## src/rtl/cache_ctrl.sv

```systemverilog
// Cache management unit: turns CPU requests into cache lookup/edit strobes and
// handles dirty-victim write-back and block refill for a 2-way write-back cache.
module cache_ctrl #(
    parameter int unsigned ADDR_BITS           = 32,
    parameter int unsigned TAG_BITS            = 23,
    parameter int unsigned SET_INDEX_WIDTH     = 5,
    parameter int unsigned ELEMENT_WORDS_WIDTH = 2,
    parameter int unsigned WORD_BYTES_WIDTH    = 2
) (
    input  logic                 clk,
    input  logic                 rst,
    input  logic [ADDR_BITS-1:0] addr_rw,
    input  logic                 en_r,
    input  logic                 en_w,
    input  logic [2:0]           u_b_h_w,
    input  logic [31:0]          data_w,
    output logic [31:0]          data_r,
    output logic                 stall,
    output logic [ADDR_BITS-1:0] cache_addr,
    output logic                 cache_load,
    output logic                 cache_edit,
    output logic                 cache_store,
    output logic                 cache_invalid,
    output logic [2:0]           cache_u_b_h_w,
    output logic [31:0]          cache_din,
    input  logic                 cache_hit,
    input  logic                 cache_valid,
    input  logic                 cache_dirty,
    input  logic [TAG_BITS-1:0]  cache_tag,
    input  logic [31:0]          cache_dout,
    output logic                 mem_cs_o,
    output logic                 mem_we_o,
    output logic [ADDR_BITS-1:0] mem_addr_o,
    output logic [31:0]          mem_data_o,
    input  logic [31:0]          mem_data_i,
    input  logic                 mem_ack_i
);

    localparam int unsigned OFF_W = ELEMENT_WORDS_WIDTH + WORD_BYTES_WIDTH;

    typedef enum logic [2:0] {
        IDLE   = 3'd0,
        CHECK  = 3'd1,
        WB_RD  = 3'd2,
        WB_WR  = 3'd3,
        FILL   = 3'd4,
        REPLAY = 3'd5
    } state_e;

    state_e                         state_q, state_d;
    logic [ELEMENT_WORDS_WIDTH-1:0] cnt_q, cnt_d;
    logic [TAG_BITS-1:0]            victim_tag_q, victim_tag_d;

    logic                       req;
    logic                       cnt_last;
    logic [TAG_BITS-1:0]        req_tag;
    logic [SET_INDEX_WIDTH-1:0] set_index;
    logic [ADDR_BITS-1:0]       req_word_addr;
    logic [ADDR_BITS-1:0]       victim_word_addr;

    assign req       = en_r | en_w;
    assign cnt_last  = (cnt_q == '1);
    assign req_tag   = addr_rw[ADDR_BITS-1 -: TAG_BITS];
    assign set_index = addr_rw[OFF_W +: SET_INDEX_WIDTH];

    // Word addresses of the current block word, for the requested and the evicted tag
    assign req_word_addr    = {req_tag, set_index, cnt_q, {WORD_BYTES_WIDTH{1'b0}}};
    assign victim_word_addr = {victim_tag_q, set_index, cnt_q, {WORD_BYTES_WIDTH{1'b0}}};

    assign data_r        = cache_dout;
    assign mem_data_o    = cache_dout;
    assign cache_invalid = 1'b0;
    assign cache_u_b_h_w = u_b_h_w;

    always_ff @(posedge clk) begin
        if (rst) begin
            state_q      <= IDLE;
            cnt_q        <= '0;
            victim_tag_q <= '0;
        end else begin
            state_q      <= state_d;
            cnt_q        <= cnt_d;
            victim_tag_q <= victim_tag_d;
        end
    end

    always_comb begin : next_state
        state_d      = state_q;
        cnt_d        = cnt_q;
        victim_tag_d = victim_tag_q;
        unique case (state_q)
            IDLE: begin
                if (req) state_d = CHECK;
            end
            CHECK: begin
                if (cache_hit) begin
                    state_d = IDLE;
                end else if (cache_valid && cache_dirty) begin
                    victim_tag_d = cache_tag;
                    cnt_d        = '0;
                    state_d      = WB_RD;
                end else begin
                    cnt_d   = '0;
                    state_d = FILL;
                end
            end
            WB_RD: state_d = WB_WR;
            WB_WR: begin
                if (mem_ack_i) begin
                    cnt_d   = cnt_q + ELEMENT_WORDS_WIDTH'(1);
                    state_d = cnt_last ? FILL : WB_RD;
                end
            end
            FILL: begin
                if (mem_ack_i) begin
                    cnt_d = cnt_q + ELEMENT_WORDS_WIDTH'(1);
                    if (cnt_last) state_d = REPLAY;
                end
            end
            REPLAY:  state_d = CHECK;
            default: state_d = IDLE;
        endcase
    end

    always_comb begin : outputs
        cache_addr  = addr_rw;
        cache_load  = 1'b0;
        cache_edit  = 1'b0;
        cache_store = 1'b0;
        cache_din   = data_w;
        stall       = 1'b1;
        mem_cs_o    = 1'b0;
        mem_we_o    = 1'b0;
        mem_addr_o  = req_word_addr;
        unique case (state_q)
            IDLE: begin
                cache_load = en_r & ~en_w;
                cache_edit = en_w;
                stall      = req;
            end
            REPLAY: begin
                cache_load = en_r & ~en_w;
                cache_edit = en_w;
            end
            CHECK: stall = ~cache_hit;
            WB_RD: cache_addr = req_word_addr;
            WB_WR: begin
                // cache_addr stays on the victim word so cache_dout keeps presenting it
                cache_addr = req_word_addr;
                mem_cs_o   = 1'b1;
                mem_we_o   = 1'b1;
                mem_addr_o = victim_word_addr;
            end
            FILL: begin
                cache_addr  = req_word_addr;
                mem_cs_o    = 1'b1;
                cache_store = mem_ack_i;
                if (mem_ack_i) cache_din = mem_data_i;
            end
            default: ;
        endcase
    end

endmodule

```

## config.mk

```make
export PLATFORM = asap7
export DESIGN_NAME = cache_ctrl
export DESIGN_NICKNAME = d
export VERILOG_FILES = /design/src/rtl/cache_ctrl.sv
export SDC_FILE = /design/constraint.sdc
export NUM_CORES = 1
export LEC_CHECK = 0
export ABC_AREA = 1
export BUFFER_PORTS_ARGS = -buffer_cell BUFx2_ASAP7_75t_R
export CAP_MARGIN = 20
export CORE_ASPECT_RATIO = 0.8
export CORE_MARGIN = 1.5
export CORE_UTILIZATION = 24
export CORNER = BC
export DETAILED_ROUTE_END_ITERATION = 10
export GPL_TIMING_DRIVEN = 0
export PLACE_DENSITY_LB_ADDON = 0.2
export SYNTH_ARGS = -nofsm -noshare
export SYNTH_HDL_FRONTEND = slang
export SYNTH_SLANG_ARGS = --single-unit
```

## constraint.sdc

```tcl
# times in ps, capacitances in fF
create_clock -name clk -period 254 [get_ports clk]
set_clock_uncertainty 5 [all_clocks]
set_input_delay 0 -clock clk [delete_from_list [all_inputs] [get_ports clk]]
set_output_delay 0 -clock clk [all_outputs]
set_load 0.5 [all_outputs]
```

======== Word-level counts from Yosys, hierarchy flattened ========
Cells that the tools add are included.
storage, ports and cells
  bits in registers ....................... 28
  bits in latches ......................... 0
  memory bits (writable) .................. 0
  ROM bits ................................ 0
  input port bits ......................... 162
  output and inout bits ................... 170
  word-level logic and storage cells ...... 50
  memories kept ........................... 0
operators by class
  add/sub/neg operators ................... 1
  multipliers ............................. 0
  divide/modulo/power cells ............... 0
  order comparisons ....................... 0
  equality and inequality tests ........... 12
  shift operators ......................... 0
  muxes and demuxes ....................... 21
  bitwise operators ....................... 4
  reduce and logical (&&, ||, !) cells .... 9
operators by type and width
  cell                 number
  $mux 32              3
  $mux 3               7
  $pmux 3 s6           1
  $ne 2x2->1 const B   5
  $eq 3x2->1 const B   2
  $eq 3x3->1 const B   2
  $reduce_and 3->1     2
  $mux 1               5
  $mux 2               2
  $mux 4               1
  $pmux 2 s2           1
  $reduce_and 4->1     1
  $reduce_or 2->1      2
  $eq 3x1->1 const B   1
  $logic_not 3->1      1
  $reduce_or 3->1      1
  $add 2x1->2 const B  1
  $eq 2x2->1 const B   1
  $ne 2x1->1 const B   1
  $not 1->1            2
  $pmux 1 s2           1
  $reduce_bool 2->1    1
  $and 1x1->1          1
  $logic_and 1x1->1    1
  $or 1x1->1           1

======== Longest topological paths before layout ========
Gate-level depths: netlist (run 1).
  depth in word-level cells ............... 4
  depth in mapped cells ................... 8
  depth with buffers taken out ............ 7

======== Worst setup path after synthesis (run 1) ========
Ideal clock, no wire load.
  path type ............................... register -> register
  from .................................... register state_q[2]
  to ...................................... register victim_tag_q[0]
  library setup time ...................... 14.9 ps
  data arrival time ....................... 169.1 ps
  required time ........................... 234.1 ps
  slack ................................... 65.0 ps
  stages on the path, launching flop included .. 9
  path buffers ............................ 1
  clock period less this slack ............ 189.0 ps
  path through ............................ DFFHQNx1 -> INVx4 -> NOR2x2 -> NAND2x2 -> NOR2x2 -> NAND2x2 -> BUFx6f -> OAI21x1 -> AOI21x1
on the way
  longest elaborated chain between the ends .. 2
ends and longest elaborated chain
  what                        RTL line  source
  from (decl)                 50        state_e state_q, state_d;
  from (signal assigned)      81        state_q <= state_d;
  $eq 3x1->1                  91        unique case (state_q)
  $reduce_and 3->1 (no line)  -
  to (signal assigned)        83        victim_tag_q <= victim_tag_d;
  to (decl)                   52        logic [TAG_BITS-1:0] victim_tag_q, victim_tag_d;
No other way between the ends.
A chain may end at the register's enable or synchronous reset.

======== Worst setup path after layout (run 1) ========
  from .................................... register state_q[2]
  to ...................................... output port mem_addr_o[25]
on the way
  longest elaborated chain between the ends .. 2
ends and longest elaborated chain
  what        RTL line  source
  $eq 3x2->1  135       unique case (state_q)
  $mux 32     135
  to (decl)   33        output logic [ADDR_BITS-1:0] mem_addr_o,
No other way between the ends.

==> results.sh, run 1 <==
export IMPL_dp_hpwl_microns=1430
export IMPL_crit_type="register to output pin"
export IMPL_tritoncts="built"
export IMPL_wl_m3_microns=690
export IMPL_rsz0062_at_grt="no"
export IMPL_ys_top_cells_by_count="BUFx2, AO21x1, AND3x1"
export IMPL_place_ws_ps=50.3
export IMPL_io_buffers=286
export IMPL_period_needed_ps=243
export IMPL_clock_sinks=28
export IMPL_max_slew_margin_pct=85.1
export IMPL_drtAntennaViolNets=0
export IMPL_p_per_area_mw_per_mm2=8150
export IMPL_maxCapViolCount=0
export IMPL_ys_seq_elements=28
export IMPL_async_flop_share_pct=0
export IMPL_fill_cells=913
export IMPL_initial_core_util_pct=24.4
export IMPL_synth_flop_cell="DFFHQNx1"
export IMPL_max_freq_ghz=4.12
export IMPL_clkLatencyLatePin_ps=42
export IMPL_vias=4878
export IMPL_p_leak_nw=41.7
export IMPL_timing_final_ws_setup_ps=11.5
export IMPL_cp_required_ps=249
export IMPL_die_h_microns=14.5
export IMPL_viasPerCell=5.65
export IMPL_synth_cells=382
export IMPL_drt_pass1_iterations=4
export IMPL_grt_pass1_vias=4822
export IMPL_status="finished clean"
export IMPL_setup_viol=0
export IMPL_io_pins=332
export IMPL_hold_violations=0
export IMPL_numCtsBuffers=3
export IMPL_slew_violations=0
export IMPL_synth_top_area_share_pct=21.2
export IMPL_post_route_drc_count=0
export IMPL_gp_congestion=0.563
export IMPL_antennaDiodeCount=0
export IMPL_syn_area_sq_um=39.6
export IMPL_dieArea_sq_um=252
export IMPL_wl_per_cell_microns=1.93
export IMPL_nets=942
export IMPL_ys_warn_count=1
export IMPL_synth_area_leader_cell="BUFx2"
export IMPL_peakVddDrop_uv=2530
export IMPL_critPathLaunchType="register"
export IMPL_top_layer="M5"
export IMPL_area_growth_pct=79.4
export IMPL_routed_wl_microns=1660
export IMPL_rows=42
export IMPL_path_buf_inv=4
export IMPL_cpMaxStageDelayCell="DFFHQNx2"
export IMPL_tightest_slew_ps=47.8
export IMPL_synth_cell_type_count=24
export IMPL_wl_m4_microns=231
export IMPL_cts_max_path_buffers=2
export IMPL_grt_max_degree=17
export IMPL_core_sq_um=162
export IMPL_grt_usage_pct=7.50
export IMPL_worstHoldPathType="input pin to register"
export IMPL_wl_m2_microns=577
export IMPL_postSynthAreaPerCell_sq_um=0.104
export IMPL_dr_first_iter_drc_count=85
export IMPL_dieWidth_microns=17.4
export IMPL_cpPeakStageDelay_ps=53
export IMPL_cp_end_kind="output pin"
export IMPL_cts_reportedPaths_clkPinSlew_ps=24
export IMPL_critPathTopFamily="buffers and inverters"
export IMPL_synth_area_leaders="BUFx2, DFFHQNx1, AO21x1"
export IMPL_crit_top_cell="NOR2x1"
export IMPL_layout_drive_gt1_share_pct=69.1
export IMPL_post_synth_top_count_cell="BUFx2"
export IMPL_cts_root_buf="BUFx4"
export IMPL_crit_fanout=10
export IMPL_yosysSeqAreaShare_pct=20.6
export IMPL_timing_final_crit_share_pct=95.5
export IMPL_htreeDepth=1
export IMPL_setup_tns_ps=0
export IMPL_crit_path_cell_trace="INVx4 -> NOR2x1 -> NAND2x1 -> BUFx4f -> BUFx3 -> NOR2x1 -> AO21x1 -> BUFx2"
export IMPL_grt_pass1_wl_microns=2460
export IMPL_critPathArrivalTime_ps=238
export IMPL_grt_overflow=0
[layout make-up]
type / instances / area, sq um / share of cell area (%)
Tie cell: 3 / 0.131 / 0.185
Buffer: 128 / 9.78 / 13.8
Clock inverter: 1 / 0.0729 / 0.103
Sequential cell: 28 / 8.18 / 11.5
Inverter: 12 / 0.612 / 0.862
Clock buffer: 3 / 0.306 / 0.431
Multi-Input combinational cell: 213 / 21.0 / 29.6
Tap cell: 84 / 2.45 / 3.45
Timing Repair Buffer: 391 / 28.5 / 40.1
[power breakdown]
part           switching (mW)  internal [mW]  leakage [nW]  total, mW
clock                  0.0544         0.0309         0.277     0.0854
sequential            0.00686          0.178          4.65      0.185
combinational           0.122          0.187          36.7      0.309
total                   0.183          0.396          41.7      0.580
[flip-flops by register name, summed over array words and instances, names as in the netlist]
name	count
victim_tag_q	23
state_q	3
cnt_q	2
[kinds of logic after synthesis]
| kind of cell | share of synthesized area, % |
|---|---|
| buffers and inverters | 26.2 |
| AO/OA/AOI/OAI | 31.6 |
| AND/OR/NAND/NOR | 21.0 |
| flip-flops | 20.6 |
| XOR/XNOR | 0.405 |
| other | 0.110 |
[final timing paths]
kind,cells past startpoint,slack (ps),startpoint,end
worst max-delay path,8,11,state_q[2],mem_addr_o[25]
worst max register to register,10,32,state_q[2],victim_tag_q[15]
worst min register to register,1,33,victim_tag_q[11],victim_tag_q[11]
worst min-delay path,6,0.7,cache_tag[11],victim_tag_q[11]
[cell usage in the layout (no fill, tap or decap)]
cell type and n:
BUFx2 505, AO21x1 62, AND3x1 37, AOI21x1 32
NOR2x1 30, OAI21x1 28, DFFHQNx1 27, NAND2x1 12
INVx1 8, BUFx3 6, BUFx4 5, BUFx4f 4
INVx2 3, NAND2x2 3, NOR2x2 3, TIELOx1 3
BUFx6f 2, INVx4 1, AND2x4 1, AND2x2 1
OA21x2 1, NAND3x1 1, NOR3x1 1, XNOR2x2 1
INVx3 1, DFFHQNx2 1
[metrics by stage]
step,hold WS (ps),power [mW],instance area (sq um),cells,utilization (%)
6_report,0.748,0.580,71.1,863,43.8
2_1_floorplan,-2.29,0.338,39.7,384,-
3_3_place_gp,10.9,0.466,63.0,754,38.8
5_1_grt,1.32,0.602,71.1,863,43.8
4_1_cts,0.00359,0.582,70.9,861,43.7
3_5_place_dp,11.2,0.467,63.0,754,38.8
[worst register-to-register path, stage by stage (launching register included)]
cell and delay, ps:
DFFHQNx2 53, INVx4 15, NOR2x2 16, NAND2x2 14, NOR2x2 13, NAND2x2 24
BUFx6f 26, OAI21x1 11, BUFx2 16, AOI21x1 8, BUFx2 14
[timing repair]
action,in CTS,in global routing
hold endpoints to repair,28,1
hold buffers,103,1
resized for setup,0,1
setup endpoints to repair,0,14
setup buffers,0,1
[per-layer routing]
| metal | track usage, % | vias up |
|---|---|---|
| M7 | 0 | - |
| M6 | 0 | 0 |
| M5 | 3.40 | 0 |
| M4 | 4.03 | 177 |
| M3 | 14.4 | 428 |
| M2 | 15.0 | 2316 |
| M1 | - | 1957 |
No activity file was read; power rests on OpenSTA's default activity.
==> inputs of run 2 (changes only) <==
--- a/config.mk
+++ b/config.mk
@@ -14,7 +14,7 @@
 export CORNER = BC
 export DETAILED_ROUTE_END_ITERATION = 10
 export GPL_TIMING_DRIVEN = 0
-export PLACE_DENSITY_LB_ADDON = 0.2
+export PLACE_DENSITY = 0.6
 export SYNTH_ARGS = -nofsm -noshare
 export SYNTH_HDL_FRONTEND = slang
 export SYNTH_SLANG_ARGS = --single-unit
==> run 2 against run 1 <==
- sequential power hardly changed
- critical path depth unchanged
- power up 0.14%
- sequential cell count stayed put
- global-route usage rose by 0.36 points
- non-clock buffer count up 1
- fmax grew 2.5%
- wire length up 4.3%
- via count grew 2.5%
- final area up 0.10%
==> results.sh, run 2 (same netlist as run 1, synthesis figures left out) <==
export IMPL_antennaDiodeCount=0
export IMPL_setup_tns_ps=0
export IMPL_total_power_uw=580
export IMPL_slew_violations=0
export IMPL_routed_wl_microns=1730
export IMPL_maxCapViolCount=0
export IMPL_dp_hpwl_microns=1500
export IMPL_dieWidth_microns=17.4
export IMPL_rows=42
export IMPL_core_sq_um=162
export IMPL_grt_max_degree=17
export IMPL_nets=943
export IMPL_max_freq_ghz=4.23
export IMPL_clock_sinks=28
export IMPL_max_flop_register="victim_tag_q"
export IMPL_place_ws_ps=49.3
export IMPL_rsz0062_at_grt="no"
export IMPL_drtAntennaViolNets=0
export IMPL_die_h_microns=14.5
export IMPL_status="finished clean"
export IMPL_largestRegisters="victim_tag_q (23), state_q (3), cnt_q (2)"
export IMPL_layout_drive_gt1_share_pct=69.1
export IMPL_vias=5000
export IMPL_clkLatencyLatePin_ps=42
export IMPL_hold_violations=0
export IMPL_cts_root_buf="BUFx4"
export IMPL_tritoncts="built"
export IMPL_crit_type="register to output pin"
export IMPL_initial_core_util_pct=24.4
export IMPL_io_pins=332
export IMPL_layout_commonest_cell="BUFx2"
export IMPL_critPathArrivalTime_ps=232
export IMPL_max_slew_margin_pct=84.6
export IMPL_mostFrequentLayoutCells="BUFx2, AO21x1, AND3x1"
export IMPL_peakVddDrop_uv=3210
export IMPL_dr_first_iter_drc_count=35
export IMPL_final_core_util_pct=43.8
export IMPL_cts_max_path_buffers=2
export IMPL_crit_fanout=10
export IMPL_area_growth_pct=79.5
export IMPL_grt_pass1_vias=4982
export IMPL_io_buffers=286
export IMPL_setup_viol=0
export IMPL_p_leak_nw=41.8
export IMPL_post_route_drc_count=0
export IMPL_cp_end_kind="output pin"
export IMPL_wl_per_cell_microns=2.01
export IMPL_largest_reg_flops=23
export IMPL_period_needed_ps=237
export IMPL_htreeDepth=1
export IMPL_gp_congestion=0.596
export IMPL_grt_usage_pct=7.86
export IMPL_worstHoldPathType="input pin to register"
export IMPL_grt_pass1_wl_microns=2580
export IMPL_place_inst=754
export IMPL_cp_required_ps=249
export IMPL_grt_overflow=0
export IMPL_tightest_slew_ps=49.3
export IMPL_numCtsBuffers=3
export IMPL_critPathLaunchType="register"
export IMPL_timing_final_ws_setup_ps=17.5
export IMPL_timing_final_crit_share_pct=93.1
export IMPL_dieArea_sq_um=252
export IMPL_p_per_area_mw_per_mm2=8160
export IMPL_cts_reportedPaths_clkPinSlew_ps=23
export IMPL_fin_cells=864
export IMPL_viasPerCell=5.79
export IMPL_drt_pass1_iterations=2
[run 2: cell type report]
class | instances | area [sq um]
Tap cell | 84 | 2.45
Buffer | 128 | 9.78
Clock buffer | 3 | 0.306
Fill cell | 929 | 91.1
Multi-Input combinational cell | 213 | 21.0
Tie cell | 3 | 0.131
Inverter | 12 | 0.612
Timing Repair Buffer | 392 | 28.6
Clock inverter | 1 | 0.0729
Sequential cell | 28 | 8.18
[run 2: critical path, cell delays in order (launching register included)]
cell and delay, ps:
DFFHQNx2 50, INVx4 14, NOR2x1 14, NAND2x1 19
BUFx4f 23, BUFx3 26, NOR2x1 10, AO21x1 16
BUFx2 13
[run 2: routing by layer]
layer	GRT usage, %	vias up	wire (microns)
M2	14.2	2380	540
M3	15.8	421	771
M1	-	1959	-
M5	4.65	0	222
M7	0	-	0
M6	0	0	0
M4	3.77	240	199
[run 2: metrics by stage]
| step | hold WS (ps) | cell area [sq um] |
|---|---|---|
| after floorplan | -2.29 | 39.7 |
| after global placement | 10.9 | 63.0 |
| after detailed placement | 11.1 | 63.0 |
| after CTS | 0.0425 | 71.0 |
| after global routing | 0.949 | 71.2 |
| final | 0.951 | 71.2 |
[run 2: repair_timing]
item	in CTS	in global routing
endpoints found under the setup margin	0	17
gates resized for setup	0	1
setup buffers	0	1
endpoints found under the hold margin	28	0
hold buffers	105	0
[run 2: report_power, final]
part	internal [mW]	total (mW)	switching, mW	leakage, nW
combinational	0.187	0.311	0.124	36.9
clock	0.0309	0.0847	0.0538	0.277
sequential	0.178	0.185	0.00661	4.65
total	0.396	0.580	0.184	41.8
[run 2: path summary, 6_finish.rpt]
| check | start | to | slack [ps] | cells after the start |
|---|---|---|---|---|
| worst min register to register | victim_tag_q[11] | victim_tag_q[11] | 33 | 1 |
| worst max-delay path | state_q[2] | mem_addr_o[30] | 17 | 8 |
| worst min-delay path | cache_tag[11] | victim_tag_q[11] | 1 | 6 |
| worst max register to register | state_q[2] | victim_tag_q[22] | 35 | 10 |
==> inputs of run 3 (changes only) <==
--- a/config.mk
+++ b/config.mk
@@ -9,12 +9,12 @@
 export BUFFER_PORTS_ARGS = -buffer_cell BUFx2_ASAP7_75t_R
 export CAP_MARGIN = 20
 export CORE_ASPECT_RATIO = 0.8
-export CORE_MARGIN = 1.5
-export CORE_UTILIZATION = 24
+export CORE_MARGIN = 1.2
+export CORE_UTILIZATION = 38
 export CORNER = BC
 export DETAILED_ROUTE_END_ITERATION = 10
 export GPL_TIMING_DRIVEN = 0
-export PLACE_DENSITY = 0.6
+export PLACE_DENSITY = 0.86
 export SYNTH_ARGS = -nofsm -noshare
 export SYNTH_HDL_FRONTEND = slang
 export SYNTH_SLANG_ARGS = --single-unit
==> constraint.sdc (replaced) <==
# times in ps, capacitances in fF
create_clock -name clk -period 230 [get_ports clk]
set_clock_uncertainty 5 [all_clocks]
set_input_delay 0 -clock clk [delete_from_list [all_inputs] [get_ports clk]]
set_output_delay 0 -clock clk [all_outputs]
set_load 0.5 [all_outputs]
==> run 3 against run 2 <==
- clock power is 17% higher
- final area is 1.3% lower
- via count is 0.20% higher
- wire length is 5.1% lower
- sequential power is 10% higher
- critical path type unchanged
- critical endpoint is now cache_din[18]
==> results.sh, run 3 (same netlist as run 1, synthesis figures left out) <==
export IMPL_status="finished clean"
export IMPL_critPathLaunchType="register"
export IMPL_grt_max_degree=16
export IMPL_dieArea_sq_um=159
export IMPL_largestRegisters="victim_tag_q (23), state_q (3), cnt_q (2)"
export IMPL_clkLatencyLatePin_ps=41
export IMPL_reg2reg_depth=10
export IMPL_period_needed_ps=223
export IMPL_grt_pass1_wl_microns=2450
export IMPL_nets=933
export IMPL_cts_max_path_buffers=2
export IMPL_mostFrequentLayoutCells="BUFx2, AO21x1, AND3x1"
export IMPL_die_h_microns=11.5
export IMPL_routed_wl_microns=1650
export IMPL_cts_root_buf="BUFx4"
export IMPL_io_pins=332
export IMPL_total_power_uw=649
export IMPL_area_growth_pct=77.2
export IMPL_rows=33
export IMPL_dp_hpwl_microns=1370
export IMPL_maxCapViolCount=0
export IMPL_hold_violations=0
export IMPL_p_per_area_mw_per_mm2=9250
export IMPL_worstHoldPathType="input pin to register"
export IMPL_core_sq_um=101
export IMPL_wl_m2_microns=488
export IMPL_dr_first_iter_drc_count=41
export IMPL_initial_core_util_pct=39.2
export IMPL_drt_pass1_iterations=2
export IMPL_clock_sinks=28
export IMPL_wl_m4_microns=206
export IMPL_cp_required_ps=225
export IMPL_crit_fanout=10
export IMPL_setup_tns_ps=0
export IMPL_drtAntennaViolNets=0
export IMPL_timing_final_crit_share_pct=97.2
export IMPL_wl_m3_microns=746
export IMPL_tritoncts="built"
export IMPL_tightest_slew_ps=44.3
export IMPL_layout_commonest_cell="BUFx2"
export IMPL_gp_congestion=0.581
export IMPL_critPathArrivalTime_ps=218
export IMPL_dieWidth_microns=13.8
export IMPL_max_slew_margin_pct=86.1
export IMPL_antennaDiodeCount=0
export IMPL_grt_usage_pct=11.8
export IMPL_p_leak_nw=41.9
export IMPL_htreeDepth=1
export IMPL_viasPerCell=5.99
export IMPL_vias=5010
export IMPL_cp_end_kind="output pin"
export IMPL_crit_type="register to output pin"
export IMPL_numCtsBuffers=3
export IMPL_setup_viol=0
export IMPL_max_freq_ghz=4.48
export IMPL_whs_path_depth=6
export IMPL_post_route_drc_count=0
export IMPL_cts_reportedPaths_clkPinSlew_ps=23
export IMPL_layout_drive_gt1_share_pct=68.8
export IMPL_slew_violations=0
export IMPL_largest_reg_flops=23
export IMPL_peakVddDrop_uv=4440
export IMPL_max_flop_register="victim_tag_q"
export IMPL_grt_pass1_vias=4892
export IMPL_grt_overflow=0
export IMPL_wl_per_cell_microns=1.97
export IMPL_io_buffers=286
-- run 3: cell count changes in the layout (fill, tap and decap cells not counted) --
cell	change
BUFx2	-18
BUFx3	+7
BUFx6f	+3
BUFx4f	-1
INVx3	-1
NOR2x1	-1
NOR2x2	+1
-- run 3: cell type report --
class                      instances  area, sq um
multi-input combinational        213         21.1
fill                             534         30.8
tap                               66         1.92
clock buffer                       4        0.423
timing repair buffer             382         28.0
sequential                        28         8.18
inverter                          12        0.612
buffer                           128         9.91
tie                                3        0.131
-- run 3: worst max-delay path, cell delays in order, from the launching register on --
cell and delay (ps):
DFFHQNx1 39, BUFx4f 21, NAND2x2 13, NOR2x2 17, AND2x4 19, INVx2 9
BUFx2 24, AO21x1 18, BUFx2 13
-- run 3: power by group --
| group | switching, mW | internal [mW] | leakage, nW |
|---|---|---|---|
| Sequential | 0.00738 | 0.197 | 4.65 |
| Clock | 0.0572 | 0.0422 | 0.315 |
| Combinational | 0.139 | 0.207 | 37.0 |
-- run 3: metrics by stage --
step / cell area [sq um] / setup slack [ps] / cells / hold slack (ps) / util [%]
floorplan: 39.7 / 41.0 / 384 / -2.29 / -
global placement: 62.5 / 30.1 / 736 / 10.9 / 61.8
detailed placement: 62.5 / 28.0 / 736 / 11.0 / 61.8
CTS: 69.5 / 0.0490 / 830 / 0.167 / 68.8
global route: 70.2 / -0.0490 / 836 / 1.00 / 69.5
finish: 70.2 / 6.55 / 836 / 0.519 / 69.5
-- run 3: routing by layer --
layer  GRT usage [%]  up-vias  part of all wire (%)
M1                 -     1939                     -
M5              7.12        0                    12
M2              21.0     2366                    30
M4              5.72      225                    13
M6                 0        0                     0
M3              24.2      480                    45
M7                 0        -                     0
-- run 3: path summary, 6_finish.rpt --
| check | slack, ps | end | start |
|---|---|---|---|
| worst max-delay path | 7 | cache_din[18] | state_q[1] |
| worst min-delay path | 0.5 | victim_tag_q[7] | cache_tag[7] |
| worst max register to register | 17 | victim_tag_q[20] | state_q[2] |
| worst min register to register | 33 | victim_tag_q[4] | victim_tag_q[4] |
-- run 3: repair_timing --
action | in CTS | in global routing
setup buffers | 2 | 6
pin swaps | 1 | 2
hold endpoints to repair | 28 | 0
hold buffers | 88 | 0
gates resized for setup | 1 | 6
setup endpoints to repair | 23 | 44
